==> src/rtl/multicycle_control.sv <==
// Main control FSM and ALU decoder for the 32-bit multicycle processor.
// Moore outputs decoded from State; PCEn also depends on the ALU Zero flag.
//
// state   | meaning
// FETCH   | read instruction at PC, PC <= PC + 4
// DECODE  | read registers, precompute branch target
// MEMADR  | compute load/store address
// MEMRD   | read data memory
// MEMWB   | write load data to rt
// MEMWR   | write data memory
// EXECUTE | R-type ALU operation
// ALUWB   | write ALU result to rd
// BRANCH  | compare operands, take branch on Zero
// ADDIEX  | add sign-extended immediate
// ADDIWB  | write ADDI result to rt
// JUMP    | load jump target into PC
module multicycle_control #(
  parameter logic [2:0] ALU_AND = 3'b000,
  parameter logic [2:0] ALU_OR  = 3'b001,
  parameter logic [2:0] ALU_ADD = 3'b010,
  parameter logic [2:0] ALU_SUB = 3'b110,
  parameter logic [2:0] ALU_SLT = 3'b111
) (
  input  logic       clk,
  input  logic       rst_n,
  input  logic [5:0] Op,
  input  logic [5:0] Funct,
  input  logic       Zero,
  output logic [2:0] ALUop,
  output logic       ALUSrcA,
  output logic [1:0] ALUSrcB,
  output logic [1:0] PCSrc,
  output logic       IorD,
  output logic       IRWrite,
  output logic       MemWrite,
  output logic       RegWrite,
  output logic       RegDst,
  output logic       MemtoReg,
  output logic       PCEn,
  output logic [3:0] State
);

  typedef enum logic [3:0] {
    FETCH   = 4'd0,
    DECODE  = 4'd1,
    MEMADR  = 4'd2,
    MEMRD   = 4'd3,
    MEMWB   = 4'd4,
    MEMWR   = 4'd5,
    EXECUTE = 4'd6,
    ALUWB   = 4'd7,
    BRANCH  = 4'd8,
    ADDIEX  = 4'd9,
    ADDIWB  = 4'd10,
    JUMP    = 4'd11
  } state_t;

  localparam logic [5:0] OP_RTYPE = 6'b000000;
  localparam logic [5:0] OP_LW    = 6'b100011;
  localparam logic [5:0] OP_SW    = 6'b101011;
  localparam logic [5:0] OP_BEQ   = 6'b000100;
  localparam logic [5:0] OP_ADDI  = 6'b001000;
  localparam logic [5:0] OP_J     = 6'b000010;

  state_t state, state_next;
  logic   pc_write, branch, ir_write, mem_write, reg_write;

  always_ff @(posedge clk) begin
    if (!rst_n) state <= FETCH;
    else        state <= state_next;
  end

  always_comb begin
    state_next = FETCH;
    ALUop      = ALU_ADD;
    ALUSrcA    = 1'b0;
    ALUSrcB    = 2'b00;
    PCSrc      = 2'b00;
    IorD       = 1'b0;
    ir_write   = 1'b0;
    mem_write  = 1'b0;
    reg_write  = 1'b0;
    RegDst     = 1'b0;
    MemtoReg   = 1'b0;
    pc_write   = 1'b0;
    branch     = 1'b0;
    case (state)
      FETCH: begin
        ALUSrcB    = 2'b01;
        ir_write   = 1'b1;
        pc_write   = 1'b1;
        state_next = DECODE;
      end
      DECODE: begin
        ALUSrcB = 2'b11;
        case (Op)
          OP_LW, OP_SW: state_next = MEMADR;
          OP_RTYPE:     state_next = EXECUTE;
          OP_BEQ:       state_next = BRANCH;
          OP_ADDI:      state_next = ADDIEX;
          OP_J:         state_next = JUMP;
          default:      state_next = FETCH;
        endcase
      end
      MEMADR: begin
        ALUSrcA    = 1'b1;
        ALUSrcB    = 2'b10;
        state_next = (Op == OP_LW) ? MEMRD : MEMWR;
      end
      MEMRD: begin
        IorD       = 1'b1;
        state_next = MEMWB;
      end
      MEMWB: begin
        MemtoReg  = 1'b1;
        reg_write = 1'b1;
      end
      MEMWR: begin
        IorD      = 1'b1;
        mem_write = 1'b1;
      end
      EXECUTE: begin
        ALUSrcA = 1'b1;
        case (Funct)
          6'b100010: ALUop = ALU_SUB;
          6'b100100: ALUop = ALU_AND;
          6'b100101: ALUop = ALU_OR;
          6'b101010: ALUop = ALU_SLT;
          default:   ALUop = ALU_ADD;
        endcase
        state_next = ALUWB;
      end
      ALUWB: begin
        RegDst    = 1'b1;
        reg_write = 1'b1;
      end
      BRANCH: begin
        ALUSrcA = 1'b1;
        ALUop   = ALU_SUB;
        PCSrc   = 2'b01;
        branch  = 1'b1;
      end
      ADDIEX: begin
        ALUSrcA    = 1'b1;
        ALUSrcB    = 2'b10;
        state_next = ADDIWB;
      end
      ADDIWB: reg_write = 1'b1;
      JUMP: begin
        PCSrc    = 2'b10;
        pc_write = 1'b1;
      end
      default: state_next = FETCH;
    endcase
  end

  // Enables are gated by reset so an aborted instruction never half-commits.
  assign IRWrite  = rst_n & ir_write;
  assign MemWrite = rst_n & mem_write;
  assign RegWrite = rst_n & reg_write;
  assign PCEn     = rst_n & (pc_write | (branch & Zero));
  assign State    = state;

endmodule

==> config.mk <==
export PLATFORM = asap7
export DESIGN_NAME = multicycle_control
export DESIGN_NICKNAME = d
export VERILOG_FILES = /design/src/rtl/multicycle_control.sv
export SDC_FILE = /design/constraint.sdc
export NUM_CORES = 1
export LEC_CHECK = 0
export BUFFER_PORTS_ARGS = -buffer_cell BUFx2_ASAP7_75t_R
export CORE_MARGIN = 1.2
export CORE_UTILIZATION = 44
export CORNER = BC
export CTS_BUF_LIST = BUFx4_ASAP7_75t_R
export DETAILED_ROUTE_END_ITERATION = 7
export PLACE_DENSITY_LB_ADDON = 0.25
export SYNTH_ARGS = -nofsm -noshare
export SYNTH_HDL_FRONTEND = slang
export SYNTH_SLANG_ARGS = --single-unit
==> constraint.sdc <==
# times in ps, capacitances in fF
create_clock -name clk -period 140 [get_ports clk]
set_input_delay 0 -clock clk [delete_from_list [all_inputs] [get_ports clk]]
set_output_delay 0 -clock clk [all_outputs]
set_load 1 [all_outputs]
==> results of run 1 <==
==> cell usage after synthesis, drive strengths merged <==
library cell | count | area, um2
AND3 | 14 | 1.22
INV | 12 | 0.627
AO21 | 9 | 0.787
NOR2 | 8 | 0.758
AND2 | 6 | 0.525
BUF | 6 | 0.758
AND4 | 5 | 0.525
DFFHQN | 4 | 1.17
OA211 | 4 | 0.467
OA21 | 3 | 0.306
OR3 | 3 | 0.262
AND5 | 2 | 0.583
AO32 | 2 | 0.233
NAND2 | 1 | 0.0875
OAI21 | 1 | 0.117
OR4 | 1 | 0.102
XNOR2 | 1 | 0.160
XOR2 | 1 | 0.175
==> worst paths after layout <==
kind,to,slack (ps),cells after the start
worst max register to register,State[2],-14,6
worst min-delay path,State[0],9,3
worst min register to register,State[3],75,3
worst max-delay path,ALUop[1],-29,5
==> power by group through the flow <==
stage | Combinational, mW | Clock (mW) | Sequential, mW
2_1_floorplan | 0.0399 | 0 | 0.0472
3_3_place_gp | 0.0669 | 0 | 0.0470
3_5_place_dp | 0.0675 | 0 | 0.0471
4_1_cts | 0.0760 | 0.0706 | 0.0462
5_1_grt | 0.0844 | 0.0737 | 0.0462
6_report | 0.0810 | 0.0703 | 0.0461
==> metrics by stage <==
stage          utilization  worst slack (ps)
2_1_floorplan            -             -4.19
3_3_place_gp         0.679             -2.37
3_5_place_dp         0.679             -5.08
4_1_cts              0.778             -29.2
5_1_grt              0.813             -34.1
6_report             0.813             -29.4
==> logic make-up (layout without fill, tap and decap cells) <==
| kind of cell | after synthesis | in the layout | share of synthesized area |
|---|---|---|---|
| AND/OR/NAND/NOR | 40 | 40 | 0.459 |
| AO/OA/AOI/OAI | 19 | 19 | 0.215 |
| buffers and inverters | 18 | 75 | 0.156 |
| flip-flops | 4 | 4 | 0.132 |
| XOR/XNOR | 2 | 2 | 0.0378 |
==> area by class of cell <==
class,count,area (um2),area share
clock buffers,3,0.306,0.0197
inverters,12,0.700,0.0450
flip-flops and latches,4,1.17,0.0750
multi-input cells,61,6.68,0.429
well taps,32,0.933,0.0600
repair buffers,60,5.77,0.371
==> worst register-to-register path: cells and delay by family (launching register included) <==
family / cells / stage delay [ps]
flops: 1 / 38
simple gates: 1 / 23
xor+xnor: 1 / 25
compound gates: 2 / 27
buf+inv: 2 / 32
==> per-layer routing <==
metal / wire length (um) / up-vias / share of wire
M7: 0 / - / 0
M3: 143 / 71 / 0.52
M5: 21 / 0 / 0.077
M2: 80 / 521 / 0.29
M4: 28 / 28 / 0.10
M1: - / 406 / -
M6: 0 / 0 / 0
==> timing repair <==
action | CTS | global route
resized for setup | 36 | 7
hold buffers | 1 | 0
endpoints found under the hold margin | 2 | 0
setup buffers | 7 | 4
pin swaps | 13 | 8
cloned | 0 | 0
setup endpoints to repair | 15 | 18
==> out/qor.csv, run 1 <==
metric,value,unit
FILL cells,100,
Period minus WS final,169,ps
max incr delay on CP,41,ps
Starting Density,0.463,
Net Sw Frac,0.278,
drt wl/cell,1.59,um
Die Wd,6.89,um
DRT Wirelength,274,um
final setup violation count,18,
Core Area,19.1,um2
CP Class,register to primary output,
nets,157,
slew margin rel.,0.929,
period utilization,1.21,
Synth Area per Inst,0.107,um2
n_diodes,0,
worst path bufs/invs,3,
sequential area share after synthesis,0.132,
"most common cell after layout, fill and taps aside",BUFx3,
startpoint types,register,
Die H,6.89,um
Critical Path Start,State[0],
Hold Fails Final Rpt,0,
syn nets,98,
M2 global-route usage,0.124,
root buffer cell,BUFx4,
total power draw,197,uW
Largest register FFs,4,
GR Util M4,0.0428,
first-pass GRT wire length,451,um
failing checks,setup timing,
Cell variety after synth,24,
max_cap viols,0,
Clock Skew,0.642,ps
clock-pin transition on the worst setup and hold timing paths,8,ps
P_sw,55.0,uW
port buffer count,33,
most used routing layer in global routing,M3,
CTS tree,built,
final instance area,15.6,um2
Total Routing Usage GR,0.0721,
via count,1026,
most frequent cells in the layout,"BUFx3 (26), BUFx2 (20), AND3x1 (14), BUFx6f (14), AO21x1 (8)",
vias in the first global route,1028,
gr ovfl total,0,
dpl cells,157,
reg2reg start,State[2],
final setup margin,-29.4,ps
Critical Path RT,140,ps
RSZ-0062 raised after global routing,yes,
Detail Placement HPWL,197,um
status,"complete, but fails checks",
Routed Antenna Nets,0,
M3 Usage GRT,0.153,
worst path arrival time,169,ps
"FF+latch count, synth",4,
Top-Level Pins,34,
Die Area,47.4,um2
H-tree depth,1,
final hold slack,8.80,ps
CTS max path bufs,2,
P&R area growth vs syn,75.5,%
Max Slew Vio Count,0,
Synth Warn #,1,
Placer Congestion,0.497,
post-route insts no fill,172,
Pint,142,uW
vias per std cell,5.97,
Placed Area,13.0,um2
CP Cell Sequence,BUFx6f > AND5x2 > INVx1 > OR4x1 > BUFx3,
final setup TNS,-325,ps
clock share of power,0.356,
PwrDens,12700,mW/mm2
Post-Syn Instances,83,
Seq pwr share,0.234,
remaining routing DRC violations,0,
Slowest cell on crit path,DFFHQNx1,
"Cell Area, Synth",8.87,um2
Worst setup EP type,primary output,
starting DRC count in detailed routing,34,
largest net degree at the start of global routing,14,
site row count,16,
"Clk Latency, worst-skew pair",33,ps
layout cell share with drive strength beyond 1,0.636,
FMAX,5900,MHz
family with the most delay on the worst path,simple AND/OR/NAND/NOR gates,
Slew @ Worst Pin,22.6,ps
CTS Buf Count,3,
CP max FO,8,
DRT Pass-1 Iters,2,
hold wc startpoint,rst_n,
VDD IR-drop max,5.25,mV
Leak,14.0,nW
Hold Path Class,input pin to register,
Gate power share,0.410,
number of clock sinks,4,
(Power assumes the default switching activity.)
==> inputs of run 2 (changes only) <==
==> constraint.sdc (replaced) <==
# times in ps, capacitances in fF
create_clock -name clk -period 140 [get_ports clk]
set_input_delay 7 -clock clk [delete_from_list [all_inputs] [get_ports clk]]
set_output_delay 7 -clock clk [all_outputs]
set_load 1 [all_outputs]
==> run 2 against run 1 <==
Effect of this change:
- the run still ends with setup timing unresolved
- die area did not move
- worst hold slack got worse by 4.3 ps
- flip-flop and latch count did not move
- count of clock-buffer cells in the layout did not move
- sequential power barely moved
- sequential share of layout area hardly changed
- worst setup slack worse by 7.2 ps
- critical path depth grew 2
- clock skew up 0.28 ps
- wire length up 5.1%
- combinational power rose by 3.3%
- critical path type unchanged
- largest power group unchanged
- highest routed layer unchanged
==> out/qor.csv, run 2 (same netlist as run 1, synthesis figures left out) <==
metric,value,unit,change
PwrDens,12900,mW/mm2,+1.6%
startpoint types,register,,
final setup margin,-36.6,ps,-7.20 ps
Starting Density,0.463,,unchanged
Core Area,19.1,um2,unchanged
Die Wd,6.89,um,unchanged
site row count,16,,unchanged
Largest register FFs,4,,unchanged
M4 wire length,33,um,+18%
nets,157,,unchanged
final setup violation count,19,,+1
total power draw,200,uW,+1.2%
starting DRC count in detailed routing,21,,-38%
layout cell share with drive strength beyond 1,0.636,,unchanged
M3 wire len,149,um,+4.2%
P_sw,56.0,uW,+1.9%
Net Sw Frac,0.280,,+0.00191
FMAX,5660,MHz,-4.1%
first-pass GRT wire length,455,um,+0.89%
Leak,13.7,nW,-2.2%
root buffer cell,BUFx4,,
worst path arrival time,170,ps,about the same
final instance area,15.5,um2,-0.38%
CTS tree,built,,
Die H,6.89,um,unchanged
max_cap viols,0,,unchanged
status,"complete, but fails checks",,
Slew @ Worst Pin,23.9,ps,+1.32 ps
Gate power share,0.419,,+0.009
DRT Pass-1 Iters,2,,unchanged
Critical Path RT,133,ps,-7 ps
Clock Skew,0.927,ps,+0.285 ps
port buffer count,33,,unchanged
period utilization,1.26,,+0.0515
FILL cells,96,,-4.0%
end-of-flow core utilization,0.810,,-0.00305
via count,1075,,+4.8%
Total Routing Usage GR,0.0726,,+0.000562
slew margin rel.,0.925,,-0.00413
Top-Level Pins,34,,unchanged
Placed Area,12.8,um2,-1.1%
P&R area growth vs syn,74.8,%,
n_diodes,0,,unchanged
most frequent cells in the layout,"BUFx3 (30), BUFx2 (17), AND3x1 (14)",,
clock-pin transition on the worst setup and hold timing paths,8,ps,about the same
Seq pwr share,0.231,,-0.003
Pint,144,uW,+0.90%
VDD IR-drop max,4.41,mV,-16%
vias per std cell,6.25,,+4.8%
clock share of power,0.350,,-0.006
Worst setup EP type,primary output,,
"Clk Latency, worst-skew pair",33,ps,about the same
CP Class,register to primary output,,
Period minus WS final,177,ps,+7.20 ps
CP max FO,5,,-3
Placer Congestion,0.503,,+1.2%
RSZ-0062 raised after global routing,yes,,
"most common cell after layout, fill and taps aside",BUFx3,,
cts hold-fix bufs,0,,-1
largest net degree at the start of global routing,11,,-3
failing checks,setup timing,,
vias in the first global route,1095,,+6.5%
number of clock sinks,4,,unchanged
drt wl/cell,1.67,um,+5.1%
Hold Path Class,input pin to register,,
gr ovfl total,0,,unchanged
Routed Antenna Nets,0,,unchanged
Max Slew Vio Count,0,,unchanged
Hold Fails Final Rpt,0,,unchanged
CTS max path bufs,2,,unchanged
DRT Wirelength,288,um,+5.1%
H-tree depth,1,,unchanged
Die Area,47.4,um2,unchanged
Detail Placement HPWL,200,um,+1.4%
remaining routing DRC violations,0,,unchanged
M2 Wirelength,79,um,-1.3%
CTS Buf Count,3,,unchanged
-- run 2: changes by cell type in the layout (fill, tap and decap cells not counted) --
| cell | delta |
|---|---|
| AND2x2 | +1 |
| AND2x4 | -1 |
| BUFx2 | -3 |
| BUFx3 | +4 |
| BUFx6f | -1 |
| INVx4 | -1 |
| INVx5 | +1 |
-- run 2: area by class of cell --
type,count,area [um2],area share
clock buffer,3,0.306,0.0198
inverter,12,0.714,0.0461
multi-input combinational,61,6.62,0.427
sequential,4,1.17,0.0753
tap,32,0.933,0.0602
timing repair buffer,60,5.76,0.372
-- run 2: power groups by stage --
stage | Combinational, mW | Clock, mW | Sequential, mW
floorplan | 0.0399 | 0 | 0.0472
global placement | 0.0658 | 0 | 0.0468
detailed placement | 0.0664 | 0 | 0.0468
CTS | 0.0840 | 0.0695 | 0.0462
global route | 0.0867 | 0.0721 | 0.0462
finish | 0.0837 | 0.0699 | 0.0462
-- run 2: worst paths after layout --
check / start / end / slack (ps) / cells past startpoint
max: State[2] / RegWrite / -37 / 7
min: rst_n / State[0] / 5 / 2
max reg2reg: State[2] / State[2] / -11 / 6
min reg2reg: State[3] / State[0] / 71 / 3
-- run 2: routing by layer --
metal	vias to the layer above	part of all wire	global-route usage
M7	-	0	0
M6	0	0	0
M5	0	0.090	0.0378
M4	31	0.11	0.0317
M3	95	0.52	0.166
M2	543	0.27	0.116
M1	406	-	-
-- run 2: critical path, stage by stage (launching register included) --
cell,delay [ps]
DFFHQNx1,37
BUFx6f,17
BUFx6f,15
INVx4,7
AND3x1,17
OA21x2,15
OA21x2,14
BUFx3,12
-- run 2: what timing repair did --
item                                    4_1_cts  5_1_grt
gates resized for setup                      29       16
cloned                                        1        0
setup buffers                                10        4
endpoints found under the setup margin       19       20
pin swaps                                    18        3
-- run 2: stage by stage --
step                instances  hold slack [ps]  TNS (ps)  setup slack [ps]
floorplan                  83             15.7     -7.22             -4.19
global placement          156             38.4     -25.2             -5.94
detailed placement        156             39.1     -32.1             -7.69
CTS                       170             3.89      -400             -34.6
global route              172             4.83      -469             -39.8
finish                    172             4.53      -409             -36.6
